$ cat config.mk
export PLATFORM = ihp-sg13g2
export DESIGN_NAME = sr_param_sequencer
export DESIGN_NICKNAME = d
export VERILOG_FILES = /design/src/rtl/sr_cfg_pkg.sv /design/src/rtl/sr_shadow_bank.sv /design/src/rtl/sr_param_sequencer.sv
export SDC_FILE = /design/constraint.sdc
export NUM_CORES = 1
export LEC_CHECK = 0
export ABC_AREA = 1
export ABC_CLOCK_PERIOD_IN_PS = 1560
export BUFFER_PORTS_ARGS = -buffer_cell sg13g2_buf_1
export CAP_MARGIN = 20
export CORE_ASPECT_RATIO = 0.6
export CORE_MARGIN = 20
export CORE_UTILIZATION = 33
export CTS_BUF_LIST = sg13g2_buf_8
export DETAILED_ROUTE_END_ITERATION = 8
export SETUP_SLACK_MARGIN = 0.4
export SLEW_MARGIN = 20
export SYNTH_ARGS = -nofsm -noshare
export SYNTH_HDL_FRONTEND = slang
export SYNTH_SLANG_ARGS = --single-unit
$ cat constraint.sdc
create_clock -name clk -period 1.56 [get_ports clk]
set_input_delay 0.312 -clock clk [delete_from_list [all_inputs] [get_ports clk]]
set_output_delay 0.312 -clock clk [all_outputs]
set_load 0.005 [all_outputs]
$ cat src/rtl/sr_cfg_pkg.sv
// Shared constants, defaults and FSM encoding for the stretch-reflex parameter sequencer.
// Slot n of a bank occupies bits [n*32 +: 32].
package sr_cfg_pkg;

  localparam int unsigned NUM_SLOTS = 10;
  localparam int unsigned IDX_W     = 4;

  localparam int unsigned PPS_COEF_IA = 0;
  localparam int unsigned LEN_PXI     = 1;
  localparam int unsigned GAIN        = 2;
  localparam int unsigned GAMMA_DYN   = 3;
  localparam int unsigned GAMMA_STA   = 4;
  localparam int unsigned GAIN_MN     = 5;
  localparam int unsigned BDAMP_1     = 6;
  localparam int unsigned BDAMP_2     = 7;
  localparam int unsigned BDAMP_CHAIN = 8;
  localparam int unsigned HALF_CNT    = 9;

  localparam int unsigned HALF_CNT_SLOT = HALF_CNT;

  typedef logic [NUM_SLOTS-1:0][31:0] bank_t;

  // Concatenation lists slot 9 first so that slot 0 lands in the low word.
  localparam bank_t CFG_DEFAULTS = {
    32'h0000_017D, 32'h3C58_44D0, 32'h3D14_4674, 32'h3E71_4120, 32'h0000_0001,
    32'h42A0_0000, 32'h42A0_0000, 32'h0000_0000, 32'h3F66_6666, 32'h3F66_6666
  };

  typedef enum logic [1:0] {StIdle, StScan, StDone} state_e;

endpackage

$ cat src/rtl/sr_shadow_bank.sv
// Host-facing shadow bank: per-slot write strobes, dirty tracking and the zero guard on the
// clock half-count slot.
module sr_shadow_bank
  import sr_cfg_pkg::*;
(
  input  logic                 clk,
  input  logic                 reset_n,
  input  logic [15:0]          wire_lo,
  input  logic [15:0]          wire_hi,
  input  logic [NUM_SLOTS-1:0] trig,
  input  logic                 copy_en,
  input  logic [IDX_W-1:0]     copy_idx,
  output bank_t                shadow,
  output logic [NUM_SLOTS-1:0] dirty,
  output logic                 zero_hit
);

  logic [31:0]          wdata;
  logic [NUM_SLOTS-1:0] wr_en;
  logic [NUM_SLOTS-1:0] dirty_d;
  logic [NUM_SLOTS-1:0] dirty_q;
  bank_t                shadow_q;

  assign wdata = {wire_hi, wire_lo};

  always_comb begin
    wr_en    = trig;
    zero_hit = trig[HALF_CNT_SLOT] && (wdata == 32'h0);
    if (zero_hit) wr_en[HALF_CNT_SLOT] = 1'b0;
  end

  // A write landing on the slot being copied keeps it dirty for the next tick.
  always_comb begin
    dirty_d = dirty_q;
    if (copy_en) dirty_d[copy_idx] = 1'b0;
    dirty_d = dirty_d | wr_en;
  end

  always_ff @(posedge clk or negedge reset_n) begin
    if (!reset_n) begin
      shadow_q <= CFG_DEFAULTS;
      dirty_q  <= '0;
    end else begin
      for (int n = 0; n < NUM_SLOTS; n++) begin
        if (wr_en[n]) shadow_q[n] <= wdata;
      end
      dirty_q <= dirty_d;
    end
  end

  assign shadow = shadow_q;
  assign dirty  = dirty_q;

endmodule

$ cat src/rtl/sr_param_sequencer.sv
// Commits dirty shadow slots into the active bank once per simulation-step tick, so
// downstream blocks only ever see parameter changes between steps.
module sr_param_sequencer
  import sr_cfg_pkg::*;
(
  input  logic                    clk,
  input  logic                    reset_n,
  input  logic [15:0]             wire_lo,
  input  logic [15:0]             wire_hi,
  input  logic [NUM_SLOTS-1:0]    trig,
  input  logic                    tick,
  input  logic                    clr_err,
  output logic [NUM_SLOTS*32-1:0] cfg_flat,
  output logic                    cfg_stable,
  output logic                    commit_done,
  output logic                    busy,
  output logic [NUM_SLOTS-1:0]    dirty,
  output logic                    err_zero,
  output logic                    err_overrun
);

  localparam logic [IDX_W-1:0] LAST_IDX = IDX_W'(NUM_SLOTS - 1);

  state_e           state_q;
  logic [IDX_W-1:0] idx_q;
  bank_t            active_q;
  bank_t            shadow;
  logic             copy_en;
  logic             zero_hit;

  assign copy_en = (state_q == StScan) && dirty[idx_q];

  sr_shadow_bank u_shadow (
    .clk      (clk),
    .reset_n  (reset_n),
    .wire_lo  (wire_lo),
    .wire_hi  (wire_hi),
    .trig     (trig),
    .copy_en  (copy_en),
    .copy_idx (idx_q),
    .shadow   (shadow),
    .dirty    (dirty),
    .zero_hit (zero_hit)
  );

  always_ff @(posedge clk or negedge reset_n) begin
    if (!reset_n) begin
      state_q     <= StIdle;
      idx_q       <= '0;
      active_q    <= CFG_DEFAULTS;
      cfg_stable  <= 1'b1;
      commit_done <= 1'b0;
      busy        <= 1'b0;
      err_zero    <= 1'b0;
      err_overrun <= 1'b0;
    end else begin
      commit_done <= 1'b0;

      // Error set takes priority over a simultaneous clear.
      if (zero_hit)     err_zero <= 1'b1;
      else if (clr_err) err_zero <= 1'b0;
      if (tick && busy) err_overrun <= 1'b1;
      else if (clr_err) err_overrun <= 1'b0;

      unique case (state_q)
        StIdle: begin
          if (tick && (|dirty)) begin
            state_q    <= StScan;
            idx_q      <= '0;
            cfg_stable <= 1'b0;
            busy       <= 1'b1;
          end
        end
        StScan: begin
          if (copy_en) active_q[idx_q] <= shadow[idx_q];
          if (idx_q == LAST_IDX) begin
            state_q     <= StDone;
            commit_done <= 1'b1;
            cfg_stable  <= 1'b1;
          end else begin
            idx_q <= idx_q + 1'b1;
          end
        end
        StDone: begin
          state_q <= StIdle;
          busy    <= 1'b0;
        end
        default: state_q <= StIdle;
      endcase
    end
  end

  assign cfg_flat = active_q;

endmodule

# == After elaboration in Yosys (flattened, before gate mapping) ==
# Cells that the tools add are included.
# op_classes
shifts,0
bitwise,3
n_reduce_logical,17
n_eq_ne,6
n_lt_le_gt_ge,2
addsub,1
div_mod_pow,0
n_mux,27
mul,0
# op_table
op,n
$bwmux W320,1
$bmux W32 S4,1
$demux W32 S4,1
$mux W32,2
$logic_not A32 Y1,1
$mux W1,11
$and A10 B10 Y10,1
$mux W10,1
$not A10 Y10,1
$or A10 B10 Y10,1
$reduce_or A10 Y1,1
$mux W4,2
$pmux W4 S2,1
$reduce_bool A2 Y1,4
$reduce_and A2 Y1,3
$reduce_and A3 Y1,2
$logic_and A1 B1 Y1,5
$lt A4 B5 Y1 const B,1
$add A4 B1 Y4 const B,1
$bmux W1 S4,1
$demux W1 S4,1
$eq A4 B4 Y1 const B,1
$ge A4 B1 Y1 const B,1
$mux W2,2
7 further kinds,9
# totals
mem_bits_rw,0
inputBits,46
regBits,661
latchBits,0
out_inout_bits,335
wordCells,84
mem_bits_ro,0
memories,0

# == Logic depth before layout (Yosys ltp) ==
# Gate-level depths: netlist (run 1).
# depth
ltp_word,8
mapped_depth,16
ltp_nobuf,11

# == Cells and area by module ==
# Synthesis (run 1) repeated with hierarchy kept, for this count alone.
# unflattened
cells_unflattened,3098
hier_area_um2,54510.0
# modules_own_cells
mod,seq_area_each_um2,cells_each,area_each_um2,instances
sr_param_sequencer,16215.3,1998,30516.4,1
sr_shadow_bank,16166.3,1100,23993.6,1

# == Least setup slack after synthesis (run 1) ==
# OpenSTA, ideal clock, no wires.
# synth_path
path_type,register to register
start,register idx_q[0]
end,"register active_q, in the netlist cfg_flat[116]"
path_slack_ns,0.182
period_less_slack_ns,1.378
n_path_buf,6
arrival_ns,1.261
path_stages_with_launch,17
cell_sequence,dfrbpq_1 buf_16 inv_8 nor2_2 buf_8 nand2_2 nor2_2 a21oi_1 nand3_1 buf_8 nand3_1 buf_4 nor2b_2 buf_8 buf_16 nand2_2 nand2_2
# synth_between
elab_chain_len,5
word_cells_on_any_way,12
# synth_rtl
item,line,source
"start, declared",sr_param_sequencer.sv:25,logic [IDX_W-1:0] idx_q;
"start signal, assigned",sr_param_sequencer.sv:81,idx_q <= idx_q + 1'b1;
$lt A4 B5 Y1 (not written as such) or $ge A4 B1 Y1 (tied branches),sr_param_sequencer.sv:75,if (copy_en) active_q[idx_q] <= shadow[idx_q];
$logic_and A1 B1 Y1 (not written as such),sr_param_sequencer.sv:75,
$mux W32 (not written as such),sr_param_sequencer.sv:75,
$demux W32 S4,sr_param_sequencer.sv:75,
$bwmux W320,sr_param_sequencer.sv:75,
"end signal, assigned by index",sr_param_sequencer.sv:75,
"end, declared",sr_param_sequencer.sv:26,bank_t active_q;
# Several ways; a longest one is shown, not always the timed one. The select of a mux whose other input is x is not followed.
# A chain may end at the register's enable or synchronous reset.

# == Worst setup path after layout (run 1) ==
# layout_path
start,register idx_q[0]
end,"register active_q, in the netlist cfg_flat[202]"
# Same word-level chain as after synthesis.

==> summary.txt, run 1 <==
Synthesis
  – Syn Nets: 3078
  – Sequential area share after synthesis: 59.3%
  – Simple-gate share of the synthesized area: 19.8%
  – XOR/XNOR share of the synthesized area: 0%
  – Count of unique library cells instantiated by Yosys: 30
  – Synth area leader: dfrbpq_1
  – Synth Register Bits: 661
  – Most frequent cell after synthesis: nand2_1
  – Mux contribution to synthesized area: 4.52%
  – Synth warn: 1
  – Top cells by count, synth: nand2_1 (779), dfrbpq_1 (661), a21oi_1 (201), nand2_2 (200), nor2_1 (199)
  – Compound-Gate Fraction of Synth Area: 7.58%
  – Syn Inst Count: 3032
  – Avg Cell Area, Syn: 18.0 um^2
  – Synthesized area: 54600 um^2
  – Synth area leaders: dfrbpq_1 (59%), nand2_1 (10%), mux2_1 (4.5%), nand2_2 (4.0%), a21oi_1 (3.3%)
  – Largest family of logic cells by synthesized area: simple AND/OR/NAND/NOR gates
  – Top-area cell type share of the netlist area: 59.3%
  – Main flop type after synthesis: dfrbpq_1

Global routing
  – Largest net degree at the start of global routing: 17
  – Gr usage total: 9.29%
  – Vias in the first global route: 25.6k
  – Congestion Overflow GR: 0
  – Initial antenna violation count: 0
  – First-pass GRT wire length: 212000 um

Clock network
  – Reg clk slew, reported paths: 30 ps
  – Longest Clk Path Bufs: 3
  – H-tree Lvls: 4
  – Post-CTS Hold Buffers: 0
  – Clock buffers created by TritonCTS: 100
  – CTS tree: done
  – CTS Root Cell: buf_8
  – Worst-skew pair later-pin latency: 390 ps
  – TritonCTS Sinks: 661

Timing
  – Worst-Margin Slew: 496 ps
  – Final hold vios: 0
  – Final Max Slew Viols: 0
  – Final Skew: 15.4 ps
  – Clock period minus worst slack: 1620 ps
  – Max-fanout violation count: 1
  – Final critical-path share of the clock period: 104%
  – Worst slew margin: 80.2%
  – Post-route setup slack: -64.4 ps
  – Final setup viols: 45
  – RSZ-0062 raised after global routing: true
  – Fmax: 616 MHz

Power and ir drop
  – Peak VDD IR: 0.0382 V
  – PwrDens: 911 nW/um^2
  – Design Power: 65.3 mW
  – Leakage: 6320 nW

Detailed routing
  – Routed Antenna Nets: 0
  – Metal2 wire length: 69500 um
  – 1st-pass router iterations: 5
  – Drt wl/cell: 37.5 um
  – Routed via count: 24.0k
  – Detail Route Metal3 WL: 77800 um
  – WL Metal4: 2290 um
  – Drc violations: 0
  – Drt total wl: 150000 um
  – Vias/cell: 6.00
  – Starting DRT DRC Count: 1074

Run status
  – Violated checks: max-fanout violations, negative setup slack
  – Status: finished with violations

Floorplan
  – Die width: 565 um
  – Core area: 163000 um^2
  – Die area: 201000 um^2
  – Die H: 355 um
  – # rows: 82
  – Io pins: 381
  – Initial Util: 33.6%
  – Tap Count: 0

Placed design
  – Placer Congestion: 0.555
  – Pre-CTS setup slack: -556 ps
  – PortBufs: 380
  – Placed standard-cell area: 62000 um^2
  – DP HPWL: 116000 um

Final layout
  – Layout cell share with drive strength beyond 1: 34.4%
  – # diodes: 0
  – Nets: 4031
  – Fin area: 71700 um^2
  – # fillers: 9367
  – Core Util, Final: 44.1%
  – Layout overhead on the synthesized area: 31.3%

Critical path
  – CP startpoint kind: flop
  – CP arrival: 1890 ps
  – Worst endpoint required time: 1830 ps
  – Crit end category: flop
  – CP Max Fanout: 8
  – Critical path type: reg2reg

Job
  – # Max-Cap Violations: 0

Worst hold path
  – Worst hold path type: in2reg
-- final timing paths --
| kind | from | endpoint | slack [ps] | cells after the start |
|---|---|---|---|---|
| hold reg to reg | cfg_flat[117] | cfg_flat[117] | 290 | 2 |
| min in group asynchronous | reset_n | cfg_flat[156] | 350 | 3 |
| max in group asynchronous | reset_n | u_shadow.dirty[4] | 670 | 5 |
| hold / removal | clr_err | err_overrun | 90 | 2 |
| setup / recovery | idx_q[0] | cfg_flat[202] | -60 | 16 |
| setup reg to reg | idx_q[0] | cfg_flat[202] | -60 | 16 |
-- worst max-delay path: stages (launching register included) --
cell and delay (ps):
dfrbpq_2 220, buf_8 90, inv_8 20, nor2_2 100, nand2_2 80, nor2_2 60, a21oi_2 30, nand3_1 90
buf_2 140, buf_1 90, nand4_1 100, buf_2 140, buf_8 80, buf_8 70, buf_8 80, nand2_1 40
nand2_1 50
-- power by group --
group / switching (mW) / internal [mW]
sequential: 2.05 / 28.7
clock: 4.48 / 5.37
combinational: 12.8 / 11.9
-- cell families (layout without fill, tap and decap cells) --
logic type             after synthesis  in the layout
AND/OR/NAND/NOR                   1334           1334
flip-flops                         661            661
buffers and inverters              472           1437
AO/OA/AOI/OAI                      429            429
multiplexers                       136            136
-- layout by cell type (no fill, tap or decap), types with 129 or more instances in the layout --
cell type and count:
dfrbpq_1 624, nand2_1 396, nand2_2 583, buf_2 129, a21oi_1 162, mux2_1 136, nor2_1 160, buf_1 634
inv_1 160, buf_8 296
-- stage by stage --
step,hold slack [ps],std cells,TNS (ps)
after floorplan,263,3032,0
after global placement,278,3761,-22250
after detailed placement,278,3763,-24470
after CTS,46.8,3961,0
after global routing,46.2,3997,-19880
final,86.5,3997,-810
-- layout make-up --
cell class                 instances  area (um^2)  area share (%)
timing repair buffer            1103        15800            22.1
sequential                       661        32400            45.3
multi-input combinational       1899        19300            26.9
inverter                         220         1480            2.07
clock buffer                     114         2690            3.75
-- layer usage --
layer	vias to the layer above	track usage, %	share of wire, %
Metal4	14	0.0267	1.5
Metal5	-	0.0702	0.34
Metal2	11500	19.1	46
Metal3	370	18.0	52
Metal1	12100	-	-
-- state kept, by name, summed over array words and instances (netlist names) --
| signal | cells |
|---|---|
| cfg_flat | 320 |
| u_shadow.shadow | 320 |
| u_shadow.dirty | 10 |
| idx_q | 4 |
| state_q | 2 |
| busy | 1 |
| cfg_stable | 1 |
| commit_done | 1 |
| err_overrun | 1 |
| err_zero | 1 |
-- what timing repair did --
action | CTS | global route
setup buffers | 84 | 36
endpoints found under the setup margin | 376 | 418
pin swaps | 61 | 105
resized for setup | 404 | 374
Note: power is estimated with default switching activity, not from simulation.
==> run 2: changes to the inputs <==
Settings changed: CELL_PAD_IN_SITES_DETAIL_PLACEMENT from default to 1, CELL_PAD_IN_SITES_GLOBAL_PLACEMENT from default to 1, GPL_ROUTABILITY_DRIVEN from default to 1, PLACE_DENSITY_LB_ADDON from default to 0.1, TNS_END_PERCENT from default to 5.
==> run 2 against run 1 <==
  * The flow still finishes with violations (max-fanout violations, negative setup slack)
  * Final cell count fell by 1.1%
  * Core utilization is 2.4 points lower
  * Via count shrank 0.29%
  * First-iteration DRC count shrank 16%
  * Cell area is 5.5% lower
  * Largest cell class unchanged
  * Largest power group unchanged
==> summary.txt, run 2 (same netlist as run 1, synthesis figures left out) <==
Timing
  – Final Skew: 17.6 ps
  – RSZ-0062 raised after global routing: true
  – Final setup viols: 8
  – Max-fanout violation count: 1
  – Clock period minus worst slack: 1580 ps
  – Worst slew margin: 83.7%
  – Worst-Margin Slew: 409 ps
  – Final Max Slew Viols: 0
  – Final hold vios: 0
  – Post-route setup slack: -23.2 ps
  – Final critical-path share of the clock period: 101%
  – Fmax: 632 MHz

Clock network
  – H-tree Lvls: 4
  – Worst-skew pair later-pin latency: 410 ps
  – Clock buffers created by TritonCTS: 100
  – CTS Root Cell: buf_8
  – TritonCTS Sinks: 661
  – CTS tree: done
  – Reg clk slew, reported paths: 40 ps
  – Longest Clk Path Bufs: 3

Detailed routing
  – Routed via count: 23.9k
  – 1st-pass router iterations: 4
  – Drt total wl: 162000 um
  – Metal2 wire length: 80000 um
  – Routed Antenna Nets: 0
  – Starting DRT DRC Count: 899
  – WL Metal4: 1180 um
  – Drt wl/cell: 41.1 um
  – Detail Route Metal3 WL: 81000 um
  – Drc violations: 0
  – Vias/cell: 6.05

Placed design
  – DP HPWL: 130000 um
  – Placed insts: 3803
  – Placer Congestion: 0.526
  – PortBufs: 380

Floorplan
  – Core area: 163000 um^2
  – Initial Util: 33.6%
  – Die area: 201000 um^2
  – Die width: 565 um
  – Die H: 355 um
  – Tap Count: 0
  – Io pins: 381
  – # rows: 82

Worst hold path
  – Worst hold path type: in2reg
  – Hold Crit Start: wire_hi[7]

Run status
  – Violated checks: max-fanout violations, negative setup slack
  – Status: finished with violations

Critical path
  – CP startpoint kind: flop
  – Crit end category: flop
  – CP Max Fanout: 8
  – Worst endpoint required time: 1860 ps
  – Reg2Reg Launch Point: idx_q[0]
  – CP arrival: 1880 ps
  – CP Launch Point: idx_q[0]
  – Critical path type: reg2reg

Global routing
  – Largest net degree at the start of global routing: 17
  – Congestion Overflow GR: 0
  – Initial antenna violation count: 0
  – Vias in the first global route: 26.7k
  – First-pass GRT wire length: 231000 um
  – Gr usage total: 10.2%

Final layout
  – Layout cell share with drive strength beyond 1: 28.1%
  – Core Util, Final: 41.6%
  – Leading cell type in the layout, fill and taps excluded: nand2_1
  – # fillers: 10.9k
  – # diodes: 0
  – Commonest cells after routing, fill and taps aside: nand2_1 (620), buf_1 (619), dfrbpq_1 (590), nand2_2 (359), buf_8 (274)
  – Layout overhead on the synthesized area: 24.0%
  – Final Non-Filler Cells: 3952
  – Nets: 3986

Power and ir drop
  – PwrDens: 922 nW/um^2
  – Leakage: 6120 nW
  – Peak VDD IR: 0.0615 V

Job
  – # Max-Cap Violations: 0
## run 2: cell count changes in the layout (fill, tap and decap cells not counted), sizes merged
| cell | before | now |
|---|---|---|
| buf | 1217 | 1172 |
## run 2: layout make-up
type / instances / area [um^2] / area share (%)
Sequential cell: 661 / 32500 / 48.0
Multi-Input combinational cell: 1899 / 18200 / 26.8
Timing Repair Buffer: 1058 / 12900 / 19.0
Clock buffer: 114 / 2690 / 3.97
Inverter: 220 / 1470 / 2.18
## run 2: metrics by stage
step           instance area, um^2  hold WS [ps]  power [mW]  worst slack, ps  TNS (ps)
2_1_floorplan                54600           263        39.1              218         0
3_3_place_gp                 61300           275        49.5             -770    -49950
3_5_place_dp                 61300           281        49.8             -751    -56390
4_1_cts                      65600          57.2        60.9            -44.8     -1500
5_1_grt                      67700          50.2        65.5             -111    -13830
6_report                     67700           112        62.4            -23.2     -80.5
## run 2: layer usage
| layer | global-route usage [%] | vias to the layer above | part of all wire (%) |
|---|---|---|---|
| Metal2 | 22.5 | 11700 | 49 |
| Metal3 | 18.7 | 150 | 50 |
| Metal1 | - | 12100 | - |
| Metal4 | 0.125 | 0 | 0.73 |
| Metal5 | 0 | - | 0 |
## run 2: path summary, 6_finish.rpt
path	endpoint	slack, ps	depth (start not counted)
max in group asynchronous	cfg_flat[243]	670	5
setup reg to reg	cfg_flat[67]	-20	16
hold / removal	u_shadow.shadow[119]	110	2
setup / recovery	cfg_flat[67]	-20	16
hold reg to reg	u_shadow.shadow[303]	290	2
min in group asynchronous	u_shadow.shadow[297]	340	3
## run 2: report_power, final
part           switching [mW]  internal, mW
combinational            12.0          9.74
clock                    4.58          5.37
sequential               2.01          28.7
## run 2: critical path, stage by stage, from the launching register on
cell and delay (ps):
dfrbpq_2 240, buf_1 120, nand2_2 70, nor2b_1 60, nor2_1 40, nand2_1 50
nand2_1 50, nand3_1 80, buf_2 110, nand3_1 80, buf_4 120, nor2b_2 90
buf_2 110, buf_8 90, buf_8 80, nand2_2 50, nand2_2 30
## run 2: what timing repair did
action / CTS / global route
hold buffers: 0 / 0
pin swaps: 42 / 44
gates resized for setup: 215 / 419
cloned: 0 / 0
setup buffers: 18 / 17
setup endpoints to repair: 404 / 481
==> run 3: changes to the inputs <==
Settings changed: CORE_MARGIN 20 to 25, SETUP_SLACK_MARGIN 0.4 to default.
==> run 3 against run 2 <==
  * The flow still finishes with violations (max-fanout violations, negative setup slack)
  * Combinational power about the same
  * Core utilization decreased by 0.50 points
  * Sequential power about the same
  * Sequential share of layout area increased by 0.39 points
  * Maximum frequency decreased by 3.5%
  * Global-route usage decreased by 0.36 points
  * Cell area decreased by 1.2%
  * Die area increased by 4.6%
  * Via count decreased by 0.33%
  * Setup slack got worse by 57 ps
  * Hold slack improved by 36 ps
  * Routed wire length increased by 1.7%
  * Critical path type unchanged
  * Highest routed layer is now Metal5
==> summary.txt, run 3 (same netlist as run 1, synthesis figures left out) <==
Timing
  – Worst slew margin: 85.6%
  – Clock period minus worst slack: 1640 ps
  – RSZ-0062 raised after global routing: true
  – Worst-Margin Slew: 362 ps
  – Final setup viols: 211
  – Fmax: 610 MHz
  – Worst hold slack: 148 ps
  – Final Max Slew Viols: 0
  – Final critical-path share of the clock period: 105%
  – Post-route setup slack: -80.5 ps
  – Max-fanout violation count: 1
  – Post-route setup TNS: -5380 ps
  – Final Skew: 17.5 ps
  – Final hold vios: 0

Critical path
  – Critical-path cell list: buf_8 -> inv_8 -> nor2_2 -> nand2_2 -> nor2_2 -> a21oi_1 -> nand3_1 -> buf_2 -> buf_1 -> nand4_1 -> buf_4 -> buf_8 -> buf_16 -> nand2_1 -> nand2_2
  – CP Max Fanout: 8
  – Crit-path max cell delay: 230 ps
  – Critical path type: reg2reg
  – Crit path max-delay cell type: dfrbpq_2
  – Worst path buffer plus inverter count: 7
  – Worst endpoint required time: 1850 ps
  – CP startpoint kind: flop
  – Crit end category: flop
  – Largest delay contributor family on the critical path: buffers and inverters
  – CP arrival: 1930 ps

Final layout
  – Fin area: 66900 um^2
  – Layout cell share with drive strength beyond 1: 21.8%
  – Final Non-Filler Cells: 3968
  – Commonest cells after routing, fill and taps aside: nand2_1 (687), buf_1 (687), dfrbpq_1 (659), nand2_2 (292), buf_8 (273)
  – Core Util, Final: 41.1%
  – Layout overhead on the synthesized area: 22.5%
  – # diodes: 0
  – Nets: 4002

Global routing
  – Largest net degree at the start of global routing: 17
  – Vias in the first global route: 26.7k
  – Gr usage total: 9.89%
  – First-pass GRT wire length: 232000 um
  – Initial antenna violation count: 0
  – Congestion Overflow GR: 0

Clock network
  – Clock buffers created by TritonCTS: 100
  – Reg clk slew, reported paths: 40 ps
  – Longest Clk Path Bufs: 3
  – Worst-skew pair later-pin latency: 410 ps
  – TritonCTS Sinks: 661
  – CTS Root Cell: buf_8
  – CTS tree: done
  – H-tree Lvls: 4

Run status
  – Status: finished with violations
  – Violated checks: max-fanout violations, negative setup slack

Worst hold path
  – Worst hold path type: in2reg

Floorplan
  – Die width: 575 um
  – Io pins: 381
  – Initial Util: 33.6%
  – Core area: 163000 um^2
  – Die area: 210000 um^2
  – # rows: 82
  – Die H: 365 um
  – Tap Count: 0

Power and ir drop
  – Peak VDD IR: 0.0282 V
  – Design Power: 61.9 mW
  – PwrDens: 924 nW/um^2
  – Leakage: 6130 nW

Placed design
  – PortBufs: 380
  – Placed standard-cell area: 61800 um^2
  – Placer Congestion: 0.514
  – Pre-CTS setup slack: -315 ps
  – Placed insts: 3808
  – DP HPWL: 132000 um

Detailed routing
  – Drc violations: 0
  – Drt wl/cell: 41.6 um
  – Vias/cell: 6.01
  – Routed via count: 23.8k
  – Starting DRT DRC Count: 942
  – 1st-pass router iterations: 4
  – Drt total wl: 165000 um
  – Routed Antenna Nets: 0

Job
  – # Max-Cap Violations: 0
==> run 3: final cells by class <==
type                       instances  area (um^2)
timing repair buffer            1074        12600
multi-input combinational       1899        17800
fill                           11000        95700
sequential                       661        32400
clock buffer                     114         2690
inverter                         220         1350
==> run 3: path summary, 6_finish.rpt <==
| check | startpoint | endpoint | slack, ps | depth (start not counted) |
|---|---|---|---|---|
| worst max-delay path | idx_q[0] | cfg_flat[36] | -80 | 15 |
| worst min register to register | u_shadow.shadow[296] | u_shadow.shadow[296] | 290 | 2 |
| max in group asynchronous | reset_n | u_shadow.shadow[51] | 590 | 6 |
| worst min-delay path | wire_lo[9] | u_shadow.shadow[9] | 150 | 3 |
| min in group asynchronous | reset_n | cfg_flat[123] | 390 | 2 |
| worst max register to register | idx_q[0] | cfg_flat[36] | -80 | 15 |
==> run 3: worst min-delay path: stages <==
cell and delay, ps:
buf_1 60, buf_1 90, a21oi_1 60
==> run 3: per-layer routing <==
metal | track usage [%] | up-vias | wire length, um
Metal5 | 0 | - | 36
Metal1 | - | 12100 | -
Metal3 | 18.2 | 148 | 82300
Metal4 | 0.122 | 2 | 1350
Metal2 | 21.5 | 11600 | 81400
==> run 3: power by group <==
group | switching, mW | internal (mW) | total, mW
sequential | 1.87 | 28.6 | 30.4
clock | 4.67 | 5.37 | 10.0
combinational | 12.0 | 9.33 | 21.4
total | 18.6 | 43.3 | 61.9
==> run 3: timing repair <==
action	in CTS	in global routing
setup endpoints to repair	326	333
hold buffers	0	0
setup buffers	18	30
pin swaps	10	25
resized for setup	58	226
